<file path="src/rtl/note_seq_pkg.sv">
// Shared definitions for the note sequencer: note codes understood by sound_controller,
// song ROM entry layout and the sequencer state encoding.
package note_seq_pkg;

  localparam int ENTRY_W   = 9;
  localparam int NOTE_LSB  = 0;
  localparam int NOTE_W    = 4;
  localparam int BEATS_LSB = 4;
  localparam int BEATS_W   = 4;
  localparam int REST_BIT  = 8;

  // A zero beat count marks the end of the song.
  localparam logic [BEATS_W-1:0] BEATS_END = 4'd0;

  localparam logic [NOTE_W-1:0] NOTE_C4  = 4'h0;
  localparam logic [NOTE_W-1:0] NOTE_D4  = 4'h1;
  localparam logic [NOTE_W-1:0] NOTE_E4  = 4'h2;
  localparam logic [NOTE_W-1:0] NOTE_F4  = 4'h3;
  localparam logic [NOTE_W-1:0] NOTE_G4  = 4'h4;
  localparam logic [NOTE_W-1:0] NOTE_A4  = 4'h5;
  localparam logic [NOTE_W-1:0] NOTE_B4  = 4'h6;
  localparam logic [NOTE_W-1:0] NOTE_C5  = 4'h7;
  localparam logic [NOTE_W-1:0] NOTE_D5  = 4'h8;
  localparam logic [NOTE_W-1:0] NOTE_E5  = 4'h9;
  localparam logic [NOTE_W-1:0] NOTE_F5  = 4'hA;
  localparam logic [NOTE_W-1:0] NOTE_G5  = 4'hB;
  localparam logic [NOTE_W-1:0] NOTE_CS4 = 4'hC;
  localparam logic [NOTE_W-1:0] NOTE_DS4 = 4'hD;
  localparam logic [NOTE_W-1:0] NOTE_FS4 = 4'hE;
  localparam logic [NOTE_W-1:0] NOTE_GS4 = 4'hF;

  typedef enum logic [2:0] {
    ST_IDLE  = 3'd0,
    ST_FETCH = 3'd1,
    ST_PLAY  = 3'd2,
    ST_GAP   = 3'd3,
    ST_DONE  = 3'd4
  } state_t;

  function automatic logic [ENTRY_W-1:0] make_entry(input logic rest,
                                                    input logic [BEATS_W-1:0] beats,
                                                    input logic [NOTE_W-1:0] code);
    return {rest, beats, code};
  endfunction

endpackage

</file>
<file path="src/rtl/song_rom.sv">
// Synchronous-read song ROM, 2^ADDR_W entries of 9 bits. Contents come from ROM_IMAGE
// (entry k at bits [9k +: 9]), which synthesises to a constant ROM.
module song_rom
  import note_seq_pkg::*;
#(
  parameter int ADDR_W = 6,
  parameter logic [ENTRY_W*(2**ADDR_W)-1:0] ROM_IMAGE = '0
) (
  input  logic                clock,
  input  logic [ADDR_W-1:0]   i_addr,
  output logic [ENTRY_W-1:0]  o_data
);

  logic [ENTRY_W-1:0] w_mem [2**ADDR_W];
  logic [ENTRY_W-1:0] r_data;

  for (genvar k = 0; k < 2**ADDR_W; k++) begin : g_mem
    assign w_mem[k] = ROM_IMAGE[k*ENTRY_W +: ENTRY_W];
  end

  always_ff @(posedge clock) begin
    r_data <= w_mem[i_addr];
  end

  assign o_data = r_data;

endmodule

</file>
<file path="src/rtl/note_sequencer.sv">
// Song playback engine feeding sound_controller: walks the song ROM under a beat timer,
// with a silent gap closing each note. Define NOTE_SEQ_LOOP_EN to loop the song at its end marker.
module note_sequencer
  import note_seq_pkg::*;
#(
  parameter int BEAT_CYCLES = 12_500_000,
  parameter int GAP_CYCLES  = 1_000_000,
  parameter int ADDR_W      = 6,
  parameter logic [ENTRY_W*(2**ADDR_W)-1:0] ROM_IMAGE = '0
) (
  input  logic              clock,
  input  logic              resetn,
  input  logic              start,
  input  logic              stop,
  input  logic              pause,
  output logic [3:0]        note,
  output logic              make_sound,
  output logic              playing,
  output logic              beat_tick,
  output logic [ADDR_W-1:0] note_index,
  output logic              song_done,
  output state_t            o_dbg_state
);

  localparam int REM_W  = $clog2(15 * BEAT_CYCLES);
  localparam int BEAT_W = $clog2(BEAT_CYCLES);
  localparam logic [REM_W-1:0]  GAP_VAL   = REM_W'(GAP_CYCLES);
  localparam logic [BEAT_W-1:0] BEAT_LAST = BEAT_W'(BEAT_CYCLES - 1);
  localparam logic [31:0]       BEAT_U    = 32'(BEAT_CYCLES);

  state_t              r_state, w_state_next;
  logic                r_start;
  logic [ADDR_W-1:0]   r_addr, w_addr_next;
  logic [REM_W-1:0]    r_rem, w_rem_next, w_rem_load;
  logic [BEAT_W-1:0]   r_beat, w_beat_next;
  logic [NOTE_W-1:0]   r_note, w_note_next;
  logic                r_rest, w_rest_next;
  logic                r_make_sound, w_make_sound_next;
  logic                r_playing, w_playing_next;
  logic                r_beat_tick, w_tick_next;
  logic                r_song_done, w_done_next;
  logic                w_paused;
  logic [ENTRY_W-1:0]  w_rom_data;
  logic [NOTE_W-1:0]   w_rom_note;
  logic [BEATS_W-1:0]  w_rom_beats;
  logic                w_rom_rest;

  // The ROM is addressed with the next address so the entry is ready during FETCH.
  song_rom #(
    .ADDR_W    (ADDR_W),
    .ROM_IMAGE (ROM_IMAGE)
  ) u_song_rom (
    .clock  (clock),
    .i_addr (w_addr_next),
    .o_data (w_rom_data)
  );

  assign w_rom_note  = w_rom_data[NOTE_LSB +: NOTE_W];
  assign w_rom_beats = w_rom_data[BEATS_LSB +: BEATS_W];
  assign w_rom_rest  = w_rom_data[REST_BIT];
  assign w_rem_load  = REM_W'(32'(w_rom_beats) * BEAT_U - 32'd1);
  assign w_paused    = pause && ((r_state == ST_PLAY) || (r_state == ST_GAP));

  always_ff @(posedge clock or negedge resetn) begin
    if (!resetn) begin
      r_state      <= ST_IDLE;
      r_start      <= 1'b0;
      r_addr       <= '0;
      r_rem        <= '0;
      r_beat       <= '0;
      r_note       <= '0;
      r_rest       <= 1'b0;
      r_make_sound <= 1'b0;
      r_playing    <= 1'b0;
      r_beat_tick  <= 1'b0;
      r_song_done  <= 1'b0;
    end else begin
      r_state      <= w_state_next;
      r_start      <= start && !stop;
      r_addr       <= w_addr_next;
      r_rem        <= w_rem_next;
      r_beat       <= w_beat_next;
      r_note       <= w_note_next;
      r_rest       <= w_rest_next;
      r_make_sound <= w_make_sound_next;
      r_playing    <= w_playing_next;
      r_beat_tick  <= w_tick_next;
      r_song_done  <= w_done_next;
    end
  end

  always_comb begin
    w_state_next = r_state;
    if (stop) begin
      w_state_next = ST_IDLE;
    end else begin
      case (r_state)
        ST_IDLE, ST_DONE: if (r_start) w_state_next = ST_FETCH;
        ST_FETCH: begin
          if (w_rom_beats == BEATS_END) begin
`ifdef NOTE_SEQ_LOOP_EN
            w_state_next = ST_FETCH;
`else
            w_state_next = ST_DONE;
`endif
          end else begin
            w_state_next = ST_PLAY;
          end
        end
        // With no gap configured, the note ends straight from PLAY.
        ST_PLAY: if (!pause && (r_rem == GAP_VAL))
          w_state_next = (GAP_CYCLES == 0) ? ST_FETCH : ST_GAP;
        ST_GAP: if (!pause && (r_rem == '0)) w_state_next = ST_FETCH;
        default: w_state_next = ST_IDLE;
      endcase
    end
  end

  always_comb begin
    w_addr_next = r_addr;
    w_rem_next  = r_rem;
    w_beat_next = r_beat;
    w_note_next = r_note;
    w_rest_next = r_rest;
    w_tick_next = 1'b0;
    w_done_next = 1'b0;
    if (stop) begin
      w_addr_next = '0;
      w_rem_next  = '0;
      w_beat_next = '0;
    end else begin
      case (r_state)
        ST_IDLE, ST_DONE: if (r_start) w_addr_next = '0;
        ST_FETCH: begin
          w_beat_next = '0;
          if (w_rom_beats == BEATS_END) begin
            w_done_next = 1'b1;
`ifdef NOTE_SEQ_LOOP_EN
            w_addr_next = '0;
`endif
          end else begin
            w_note_next = w_rom_note;
            w_rest_next = w_rom_rest;
            w_rem_next  = w_rem_load;
          end
        end
        ST_PLAY, ST_GAP: begin
          if (!pause) begin
            if (r_rem != '0) w_rem_next = r_rem - REM_W'(1);
            if (w_state_next == ST_FETCH) w_addr_next = r_addr + ADDR_W'(1);
            if (r_beat == BEAT_LAST) begin
              w_beat_next = '0;
              w_tick_next = 1'b1;
            end else begin
              w_beat_next = r_beat + BEAT_W'(1);
            end
          end
        end
        default: ;
      endcase
    end
    w_make_sound_next = (w_state_next == ST_PLAY) && !w_rest_next && !w_paused;
    w_playing_next    = (w_state_next == ST_FETCH) || (w_state_next == ST_PLAY) ||
                        (w_state_next == ST_GAP);
  end

  assign note        = r_note;
  assign make_sound  = r_make_sound;
  assign playing     = r_playing;
  assign beat_tick   = r_beat_tick;
  assign note_index  = r_addr;
  assign song_done   = r_song_done;
  assign o_dbg_state = r_state;

endmodule

</file>
<file path="config.mk">
export PLATFORM = asap7
export DESIGN_NAME = note_sequencer
export DESIGN_NICKNAME = d
export VERILOG_FILES = /design/src/rtl/note_seq_pkg.sv /design/src/rtl/song_rom.sv /design/src/rtl/note_sequencer.sv
export SDC_FILE = /design/constraint.sdc
export NUM_CORES = 1
export LEC_CHECK = 0
export ABC_AREA = 1
export BUFFER_PORTS_ARGS = -buffer_cell BUFx2_ASAP7_75t_R
export CAP_MARGIN = 20
export CORE_MARGIN = 2.5
export CORE_UTILIZATION = 45
export CORNER = TC
export DETAILED_ROUTE_END_ITERATION = 8
export PLACE_DENSITY = 0.65
export SLEW_MARGIN = 20
export SYNTH_ARGS = -nofsm -noshare
export SYNTH_HDL_FRONTEND = slang
export SYNTH_SLANG_ARGS = --single-unit
</file>
<file path="constraint.sdc">
# times in ps, capacitances in fF
create_clock -name clock -period 430 [get_ports clock]
set_clock_uncertainty 20 [all_clocks]
set_input_delay 21.5 -clock clock [delete_from_list [all_inputs] [get_ports clock]]
set_output_delay 21.5 -clock clock [all_outputs]
set_load 0.5 [all_outputs]
</file>
==> results of run 1 <==
-- worst register-to-register path, stage by stage, from the launching register on --
cell	delay, ps
DFFASRHQNx1_ASAP7_75t_R	83
NAND2x1_ASAP7_75t_R	33
NOR2x2_ASAP7_75t_R	24
NAND2x2_ASAP7_75t_R	27
NOR2x2_ASAP7_75t_R	23
NAND2x2_ASAP7_75t_R	17
OAI21x1_ASAP7_75t_R	20
BUFx3_ASAP7_75t_R	37
INVx1_ASAP7_75t_R	39
NOR2x1_ASAP7_75t_R	19
AO21x1_ASAP7_75t_R	25
-- cell families (layout without fill, tap and decap cells) --
| logic type | after synthesis | in the layout |
|---|---|---|
| AND/OR/NAND/NOR | 277 | 277 |
| AO/OA/AOI/OAI | 106 | 106 |
| buffers and inverters | 92 | 124 |
| flip-flops | 66 | 66 |
| XOR/XNOR | 7 | 7 |
| other | 2 | 70 |
-- final cells by class --
cell class,count,area share [%]
well taps,90,3.36
clock inverters,2,0.205
inverters,75,4.39
flip-flops and latches,66,32.0
tie cells,70,3.92
multi-input cells,390,50.6
repair buffers,33,3.19
clock buffers,14,2.31
-- layer usage --
layer / GRT usage, % / up-vias / part of all wire [%]
M1: - / 1877 / -
M2: 11.2 / 2675 / 38
M3: 11.5 / 161 / 53
M4: 1.55 / 30 / 6.4
M5: 1.46 / 0 / 2.2
M6: 0 / 0 / 0
M7: 0 / - / 0
-- flip-flops by register name, summed over array words and instances (netlist names) --
signal / flops
beat_tick: 1
r_start: 1
song_done: 1
r_beat: 24
make_sound: 1
note_index: 6
o_dbg_state: 3
r_rem: 28
playing: 1
-- cells in the mapped netlist, types with 3 or more instances --
cell type,instances
NAND2x2_ASAP7_75t_R,9
AO21x1_ASAP7_75t_R,27
DFFASRHQNx1_ASAP7_75t_R,66
NOR2x2_ASAP7_75t_R,3
OR2x2_ASAP7_75t_R,3
AND4x1_ASAP7_75t_R,11
NOR2x1_ASAP7_75t_R,79
OR4x1_ASAP7_75t_R,4
OR3x1_ASAP7_75t_R,11
OA21x2_ASAP7_75t_R,8
BUFx3_ASAP7_75t_R,5
AND3x1_ASAP7_75t_R,26
BUFx2_ASAP7_75t_R,9
NAND2x1_ASAP7_75t_R,90
AOI21x1_ASAP7_75t_R,20
INVx1_ASAP7_75t_R,69
NAND3x1_ASAP7_75t_R,14
INVx2_ASAP7_75t_R,3
XOR2x2_ASAP7_75t_R,6
AND2x2_ASAP7_75t_R,18
NOR3x1_ASAP7_75t_R,8
OAI21x1_ASAP7_75t_R,48
-- path summary, 6_finish.rpt --
| check | start | endpoint | cells after the start |
|---|---|---|---|
| min | resetn | r_rem[1] | 3 |
| max in group asynchronous | resetn | r_beat[1] | 3 |
| max | r_rem[3] | r_rem[15] | 10 |
| max reg2reg | r_rem[3] | r_rem[15] | 10 |
| min reg2reg | r_beat[3] | r_beat[3] | 1 |
| min in group clock | pause | beat_tick | 5 |
-- where the power goes --
| part | switching, mW | internal (mW) |
|---|---|---|
| clock network | 0.0687 | 0.0805 |
| registers | 0.0110 | 0.125 |
| logic | 0.0419 | 0.0193 |
| total | 0.122 | 0.225 |
-- timing repair --
action | in CTS | in global routing
setup buffers | 0 | 0
endpoints found under the hold margin | 77 | 0
hold buffers | 10 | 0
-- per-stage QoR --
stage | setup slack (ps) | total power [mW] | hold WS [ps] | utilization, % | instances
2_1_floorplan | 93.7 | 0.191 | -19.7 | - | 618
3_3_place_gp | 68.7 | 0.199 | 26.6 | 50.2 | 714
3_5_place_dp | 62.8 | 0.199 | 26.6 | 50.2 | 714
4_1_cts | 61.3 | 0.348 | 0.732 | 52.0 | 740
5_1_grt | 45.0 | 0.358 | 1.27 | 52.0 | 740
6_report | 57.8 | 0.347 | 1.18 | 52.0 | 740
==> out/metrics.yaml, run 1 <==
floorplanning:
  die-width_um: 17.4
  fp.coreArea_sq_um: 150
  vertical_extent_of_the_die_um: 17.4
  design.die.area_sq_um: 304
  initial_core_util_pct: 46.4
  io_pins: 22
  rows: 45
global_route:
  globalRoute.totalOverflow: 0
  grt_first_pass_wirelength_mm: 2.14
  grt_util_all_layers_pct: 5.34
  number_of_global_route_vias_before_repair: 4464
  grt_max_degree: 67
worst_setup_path:
  slowest_stage: "DFFASRHQNx1_ASAP7_75t_R"
  timing.critical_path.from_type: "register"
  worstPathMaxFanout: 11
  timing.critical_path.required_ps: 468
  end_kind: "register"
  critPathTopFamily: "simple AND/OR/NAND/NOR gates"
  ff2ff_setup_slack_ps: 58
  worstPathArrival_ps: 411
  series_of_cell_instances_along_the_critical_path: "NAND2x1 > NOR2x2 > NAND2x2 > NOR2x2 > NAND2x2 > OAI21x1 > BUFx3 > INVx1 > NOR2x1 > AO21x1"
  path_buf_inv: 2
  timing_worst_setup_path_type: "reg2reg"
  worst_path_max_stage_delay_ps: 83
routing:
  route.m4.wl_um: 83
  drt-m2-wl_um: 498
  detail_route.iter0.violations: 66
  ant_nets: 0
  drt_drc_violations_left: 0
  routed-via-count: 4743
  routed_wirelength_mm: 1.31
  m3_wirelength_um: 695
  avgRoutedWirePerCell_um: 1.77
  routed_via_density: 6.41
  drtPass1Iterations: 3
timing:
  max_freq_mhz: 2690
  number_of_failing_setup_endpoints_in_the_final_timing_report: 0
  setup_repair_after_global_routing_missed_its_margin: "no"
  timing.final.crit_share_pct: 86.6
  slew-limit-headroom_pct: 29.9
  drv_slew: 0
  tightest_slew_ps: 224
  setup-tns-final_ps: 0
  hold_viol_final: 0
  final.min_clock_period_ps: 372
final_layout:
  layout-drive-gt1-share_pct: 16.0
  num-fill-cells: 810
  finish.net_count: 650
  final_cell_area_sq_um: 78.1
  layout.cells.most_common_list: "NAND2x1_ASAP7_75t_R, NOR2x1_ASAP7_75t_R, INVx1_ASAP7_75t_R"
  multiInputGateArea_sq_um: 39.5
  layout_commonest_cell: "NAND2x1_ASAP7_75t_R"
  diodes: 0
  syn_to_final_growth_pct: 12.1
  area.sequential_sq_um: 25.0
logic_synthesis:
  synth.avg_cell_area_sq_um: 0.127
  synth_simple_gate_area_share_pct: 38.5
  area_share_of_the_largest_cell_type_after_synthesis_pct: 35.9
  postSynthRegisterBits: 66
  synth_top_area_cell: "DFFASRHQNx1_ASAP7_75t_R"
  async_reset_ff_share_pct: 100
  dominant_combinational_cell_family_by_area_after_synthesis: "simple AND/OR/NAND/NOR gates"
  yosysSeqAreaShare_pct: 35.9
  post_synth_fa_ha_maj_area_fraction_pct: 0
  synth_ff_type: "DFFASRHQNx1_ASAP7_75t_R"
  synth_compound_gate_area_share_pct: 16.7
  netlist_area_sq_um: 69.7
  synth_area_leaders: "DFFASRHQNx1_ASAP7_75t_R, NAND2x1_ASAP7_75t_R, NOR2x1_ASAP7_75t_R, OAI21x1_ASAP7_75t_R, INVx1_ASAP7_75t_R"
  synth-xor-area-share_pct: 1.61
  netlist_cell_types: 33
  syn_inst: 550
  yosys_warnings: 1
power_and_ir_drop:
  power_density_nw_per_um2: 4430
  worst_ir_drop_vdd_mv: 1.30
  p_leak_nw: 51.8
placed_design:
  portBuffers: 17
  post-dp-hpwl_um: 971
  dpl-instance-area_sq_um: 75.4
  gpl.final_weighted_congestion: 0.533
clock_network:
  cts-buffers-inserted: 9
  cts_repair_resize_count: 0
  clkSlewWorstSetupHoldPaths_ps: 23
  insertion_delay_ps: 64
  cts_tree: "done"
  clockBufferDepth: 2
  htree_levels: 3
  clkSinkCount: 66
  ctsRootBufferMaster: "BUFx4_ASAP7_75t_R"
status:
  outcome: "complete, no violations"
job:
  maxCapViolations: 0
min_path:
  path_category_of_the_worst_min_delay_check: "in2async"
(Power assumes the default switching activity.)
==> run 2, diff against run 1 <==
--- a/config.mk
+++ b/config.mk
@@ -9,10 +9,11 @@
 export BUFFER_PORTS_ARGS = -buffer_cell BUFx2_ASAP7_75t_R
 export CAP_MARGIN = 20
 export CORE_MARGIN = 2.5
-export CORE_UTILIZATION = 45
+export CORE_UTILIZATION = 40
 export CORNER = TC
+export CTS_CLUSTER_DIAMETER = 15
 export DETAILED_ROUTE_END_ITERATION = 8
-export PLACE_DENSITY = 0.65
+export PLACE_DENSITY = 0.6
 export SLEW_MARGIN = 20
 export SYNTH_ARGS = -nofsm -noshare
 export SYNTH_HDL_FRONTEND = slang
==> run 2 against run 1 <==
Effect of this change: the flow now finishes with violations (hold timing); count of clock-buffer cells in the layout is 1 higher; design area grew 0.32%; core utilization down 5.9 points; die area grew 8.8%; final cell count increased by 1.2%; hold slack worse by 1.6 ps; clock power down 9%; global-route usage shrank 0.21 points; fmax rose by 1.1%; largest cell class unchanged; highest routed layer unchanged.
==> out/metrics.yaml, run 2 (same netlist as run 1, synthesis figures left out) <==
routing:
  drtPass1Iterations: 3
  routed_via_density: 6.38
  detail_route.iter0.violations: 134
  avgRoutedWirePerCell_um: 1.78
  drt-m2-wl_um: 532
  route.m4.wl_um: 81
  routed-via-count: 4777
  route.top_layer_used: "M5"
  ant_nets: 0
  m3_wirelength_um: 683
  drt_drc_violations_left: 0
  routed_wirelength_mm: 1.33
power_and_ir_drop:
  sequentialPowerShare_pct: 40.8
  p_int_uw: 215
  power_density_nw_per_um2: 4260
  p_leak_nw: 51.7
  worst_ir_drop_vdd_mv: 1.49
  clkPwrFrac_pct: 40.6
  power.share.combinational_pct: 18.6
  net-switching-power_uw: 119
  power.share.switching_pct: 35.5
worst_setup_path:
  slowest_stage: "DFFASRHQNx1_ASAP7_75t_R"
  worstPathMaxFanout: 13
  timing.critical_path.from_type: "register"
  timing.critical_path.required_ps: 467
  worst_path_max_stage_delay_ps: 88
  critPathTopFamily: "simple AND/OR/NAND/NOR gates"
  r2r-start: "r_rem[13]"
  timing_worst_setup_path_type: "reg2reg"
  path_buf_inv: 2
  end_kind: "register"
  worstSetupStartpoint: "r_rem[13]"
  worstPathArrival_ps: 405
  series_of_cell_instances_along_the_critical_path: "NAND2x2 > NOR2x1 > NAND2x1 > NOR2x2 > NAND2x2 > OAI21x1 > BUFx3 > INVx1 > NOR2x1 > AO21x1"
clock_network:
  cts_repair_resize_count: 0
  insertion_delay_ps: 64
  clkSlewWorstSetupHoldPaths_ps: 20
  ctsRootBufferMaster: "BUFx4_ASAP7_75t_R"
  cts-buffers-inserted: 9
  postCtsHoldBufs: 13
  htree_levels: 3
  clkSinkCount: 66
  clockBufferDepth: 2
  cts_setup_buffers: 0
  cts_tree: "done"
final_layout:
  diodes: 0
  layout_commonest_cell: "NAND2x1_ASAP7_75t_R"
  num-fill-cells: 886
  finish.net_count: 653
  largest_reg_flops: 28
  syn_to_final_growth_pct: 12.5
  postLayoutCoreUtil_pct: 46.1
  layout-drive-gt1-share_pct: 16.4
  regMostFlops: "r_rem"
  layout.cells.most_common_list: "NAND2x1_ASAP7_75t_R, NOR2x1_ASAP7_75t_R, INVx1_ASAP7_75t_R"
  area.sequential_sq_um: 25.0
  multiInputGateArea_sq_um: 39.5
  final_cell_count_no_fill: 749
floorplanning:
  vertical_extent_of_the_die_um: 18.2
  fp.coreArea_sq_um: 170
  rows: 48
  design.die.area_sq_um: 331
  io_pins: 22
  die-width_um: 18.2
  initial_core_util_pct: 41.0
placed_design:
  post-dp-hpwl_um: 981
  portBuffers: 17
  placed_cells: 720
  place_ws_ps: 65.3
  gpl.final_weighted_congestion: 0.539
job:
  maxCapViolations: 0
timing:
  whs_ps: -0.449
  hold_viol_final: 1
  final.min_clock_period_ps: 368
  setup_repair_after_global_routing_missed_its_margin: "no"
  slew-limit-headroom_pct: 56.5
  number_of_failing_setup_endpoints_in_the_final_timing_report: 0
  setup-tns-final_ps: 0
  drv_slew: 0
  max_freq_mhz: 2720
  final_critical_path_setup_slack_ps: 62.0
  timing.final.crit_share_pct: 85.6
  tightest_slew_ps: 139
global_route:
  grt_max_degree: 44
  grt_util_all_layers_pct: 5.13
  globalRoute.totalOverflow: 0
  number_of_global_route_vias_before_repair: 4543
  grt_first_pass_wirelength_mm: 2.21
status:
  violations: "hold timing"
  outcome: "finished, violations left"
min_path:
  path_category_of_the_worst_min_delay_check: "in2async"
## run 2: area by class of cell
type	instances	area share (%)
Sequential cell	66	31.9
Clock inverter	1	0.0930
Multi-Input combinational cell	390	50.4
Inverter	75	4.37
Tap cell	96	3.57
Timing Repair Buffer	36	3.53
Clock buffer	15	2.16
Tie cell	70	3.91
## run 2: worst paths after layout
check                              to  slack [ps]  cells after the start
min                          r_rem[8]        -0.4                      5
min in group clock         make_sound           5                      5
max                          r_rem[1]          62                     10
max reg2reg                  r_rem[1]          62                     10
min reg2reg                 r_beat[3]          39                      1
max in group asynchronous  r_beat[10]         299                      6
## run 2: worst reg2reg max path: stages, from the launching register on
cell and delay (ps):
DFFASRHQNx1_ASAP7_75t_R 88, NAND2x2_ASAP7_75t_R 35, NOR2x1_ASAP7_75t_R 22, NAND2x1_ASAP7_75t_R 26, NOR2x2_ASAP7_75t_R 21, NAND2x2_ASAP7_75t_R 17, OAI21x1_ASAP7_75t_R 19, BUFx3_ASAP7_75t_R 38
INVx1_ASAP7_75t_R 36, NOR2x1_ASAP7_75t_R 17, AO21x1_ASAP7_75t_R 24
## run 2: routing by layer
layer / global-route usage (%) / vias to the layer above
M1: - / 1883
M2: 11.5 / 2688
M6: 0 / 0
M3: 10.5 / 173
M5: 1.54 / 0
M7: 0 / -
M4: 1.24 / 33
## run 2: metrics by stage
stage          area, sq um  total power, mW
4_1_cts               78.4            0.337
3_5_place_dp          75.7            0.200
2_1_floorplan         72.7            0.191
6_report              78.4            0.334
5_1_grt               78.4            0.349
3_3_place_gp          75.7            0.199
## run 2: power by group through the flow
stage / clock network (mW) / registers [mW] / logic (mW)
2_1_floorplan: 0 / 0.137 / 0.0538
3_3_place_gp: 0 / 0.139 / 0.0595
3_5_place_dp: 0 / 0.140 / 0.0601
4_1_cts: 0.138 / 0.136 / 0.0623
5_1_grt: 0.145 / 0.137 / 0.0662
6_report: 0.136 / 0.136 / 0.0621
==> run 3, diff against run 2 <==
--- a/config.mk
+++ b/config.mk
@@ -5,7 +5,7 @@
 export SDC_FILE = /design/constraint.sdc
 export NUM_CORES = 1
 export LEC_CHECK = 0
-export ABC_AREA = 1
+export ABC_AREA = 0
 export BUFFER_PORTS_ARGS = -buffer_cell BUFx2_ASAP7_75t_R
 export CAP_MARGIN = 20
 export CORE_MARGIN = 2.5
==> run 3 against run 2 <==
Effect of this change: the run now ends clean; total power shrank 22%; global-route usage shrank 0.27 points; sequential power shrank 25%; critical endpoint is now r_beat[22]; largest power group is now the clock network.
==> out/metrics.yaml, run 3 <==
timing:
  max_freq_mhz: 2800
  setup_repair_after_global_routing_missed_its_margin: "no"
  tightest_slew_ps: 157
  drv_slew: 0
  setup-tns-final_ps: 0
  hold_viol_final: 0
  slew-limit-headroom_pct: 51.1
  final.min_clock_period_ps: 357
  number_of_failing_setup_endpoints_in_the_final_timing_report: 0
  timing.final.crit_share_pct: 83.0
global_route:
  grt_first_pass_wirelength_mm: 1.82
  grt_util_all_layers_pct: 4.87
  globalRoute.totalOverflow: 0
  number_of_global_route_vias_before_repair: 3646
  grt_max_degree: 44
placed_design:
  dpl-instance-area_sq_um: 63.3
  portBuffers: 17
  post-dp-hpwl_um: 833
  placed_cells: 568
  gpl.final_weighted_congestion: 0.536
power_and_ir_drop:
  worst_ir_drop_vdd_mv: 2.01
  p_leak_nw: 49.5
  power_density_nw_per_um2: 3940
logic_synthesis:
  synth_compound_gate_area_share_pct: 22.2
  synth_ff_type: "DFFASRHQNx1_ASAP7_75t_R"
  post_synth_fa_ha_maj_area_fraction_pct: 0
  postSynthRegisterBits: 66
  synth_area_leaders: "DFFASRHQNx1_ASAP7_75t_R, AND3x1_ASAP7_75t_R, OAI21x1_ASAP7_75t_R, AO21x1_ASAP7_75t_R, INVx1_ASAP7_75t_R"
  synth_most_common_cell: "DFFASRHQNx1_ASAP7_75t_R"
  yosysSeqAreaShare_pct: 43.3
  synth.avg_cell_area_sq_um: 0.140
  synth-xor-area-share_pct: 1.11
  async_reset_ff_share_pct: 100
  dominant_combinational_cell_family_by_area_after_synthesis: "simple AND/OR/NAND/NOR gates"
  area_share_of_the_largest_cell_type_after_synthesis_pct: 43.3
  synth_simple_gate_area_share_pct: 26.2
  yosys_warnings: 1
  synth_top_area_cell: "DFFASRHQNx1_ASAP7_75t_R"
  ys_top_cells_by_count: "DFFASRHQNx1_ASAP7_75t_R, INVx1_ASAP7_75t_R, AND3x1_ASAP7_75t_R"
  syn_inst: 413
  netlist_cell_types: 36
  netlist_area_sq_um: 57.8
clock_network:
  cts-buffers-inserted: 9
  htree_levels: 3
  cts_setup_buffers: 0
  postCtsHoldBufs: 11
  cts_repair_resize_count: 0
  clkSlewWorstSetupHoldPaths_ps: 22
  cts_tree: "done"
  clkSinkCount: 66
  clockBufferDepth: 2
  ctsRootBufferMaster: "BUFx4_ASAP7_75t_R"
  insertion_delay_ps: 64
routing:
  detail_route.iter0.violations: 173
  drt-m2-wl_um: 445
  drtPass1Iterations: 2
  routed_via_density: 6.92
  route.m4.wl_um: 88
  ant_nets: 0
  routed-via-count: 4119
  m3_wirelength_um: 594
  routed_wirelength_mm: 1.15
  drt_drc_violations_left: 0
  avgRoutedWirePerCell_um: 1.93
status:
  outcome: "complete, no violations"
worst_setup_path:
  series_of_cell_instances_along_the_critical_path: "OR4x1 > OR5x1 > OR2x2 > OR4x1 > OA211x2"
  r2r_cells: 5
  path_buf_inv: 0
  timing.critical_path.required_ps: 469
  critPathTopFamily: "simple AND/OR/NAND/NOR gates"
  slowest_stage: "DFFASRHQNx1_ASAP7_75t_R"
  end_kind: "register"
  worstPathArrival_ps: 396
  cp_num_cells: 5
  cpMostUsedCell: "OR4x1_ASAP7_75t_R"
  timing_worst_setup_path_type: "reg2reg"
  timing.critical_path.from_type: "register"
  worstPathMaxFanout: 8
  worst_path_max_stage_delay_ps: 81
job:
  maxCapViolations: 0
min_path:
  path_category_of_the_worst_min_delay_check: "in2reg"
  hold_depth: 3
final_layout:
  regMostFlops: "r_rem"
  syn_to_final_growth_pct: 14.0
  postLayoutCoreUtil_pct: 47.6
  num-fill-cells: 706
  layout.cells.most_common_list: "DFFASRHQNx1_ASAP7_75t_R, TIEHIx1_ASAP7_75t_R, INVx1_ASAP7_75t_R"
  layout-drive-gt1-share_pct: 22.6
  final_cell_area_sq_um: 65.9
  diodes: 0
  largest_reg_flops: 28
  multiInputGateArea_sq_um: 28.6
  area.sequential_sq_um: 25.0
  final_cell_count_no_fill: 595
  finish.net_count: 509
floorplanning:
  initial_core_util_pct: 41.7
  rows: 43
  design.die.area_sq_um: 290
  vertical_extent_of_the_die_um: 17.0
  die-width_um: 17.0
  io_pins: 22
  fp.coreArea_sq_um: 139
[run 3: cell count changes after synthesis, sizes merged, moves of 11 or more]
cell	before	now
AO32	0	13
NAND3	14	3
AOI21	20	6
NAND2	99	19
OAI21	48	22
OA211	0	14
NOR2	82	18
INV	75	48
[run 3: layout make-up]
cell class              count  share of cell area, %
multi-input cells         273                   43.5
flip-flops and latches     66                   38.0
tie cells                  70                   4.65
repair buffers             36                   4.16
well taps                  86                   3.81
inverters                  48                   3.23
clock buffers              13                   2.39
clock inverters             3                  0.354
[run 3: worst paths after layout]
check	startpoint	endpoint	slack [ps]
hold reg to reg	note_index[5]	note_index[5]	38
setup / recovery	r_beat[10]	r_beat[22]	73
setup reg to reg	r_beat[10]	r_beat[22]	73
hold / removal	stop	playing	2
min in group asynchronous	resetn	r_beat[12]	13
max in group asynchronous	resetn	r_beat[7]	329
[run 3: per-layer routing]
layer | GRT usage, % | part of all wire, % | vias up
M7 | 0 | 0 | -
M6 | 0 | 0 | 0
M5 | 0.957 | 1.6 | 0
M4 | 2.02 | 7.7 | 26
M3 | 9.92 | 52 | 189
M2 | 10.7 | 39 | 2311
M1 | - | - | 1593
[run 3: tightest hold or removal path, delay by kind of cell]
family,cells,cell delay (ps)
compound gates,1,16
buf+inv,2,61
[run 3: power by group]
part           leakage, nW  internal [mW]  switching [mW]
Clock                 2.25         0.0697          0.0654
Sequential            9.31          0.100         0.00149
Combinational         37.9        0.00651          0.0160
Total                 49.5          0.176          0.0829
[run 3: kinds of logic after synthesis]
kind of cell | after synthesis
other cells | 2
flops | 66
simple gates | 160
buf+inv | 72
xor+xnor | 4
compound gates | 109
[run 3: stage by stage]
| step | power, mW | hold WS [ps] | setup slack (ps) |
|---|---|---|---|
| after floorplan | 0.120 | -19.7 | 94.5 |
| after global placement | 0.126 | 21.6 | 80.6 |
| after detailed placement | 0.126 | 21.2 | 76.6 |
| after CTS | 0.263 | 1.51 | 73.3 |
| after global routing | 0.270 | 0.794 | 65.2 |
| final | 0.259 | 1.60 | 72.9 |
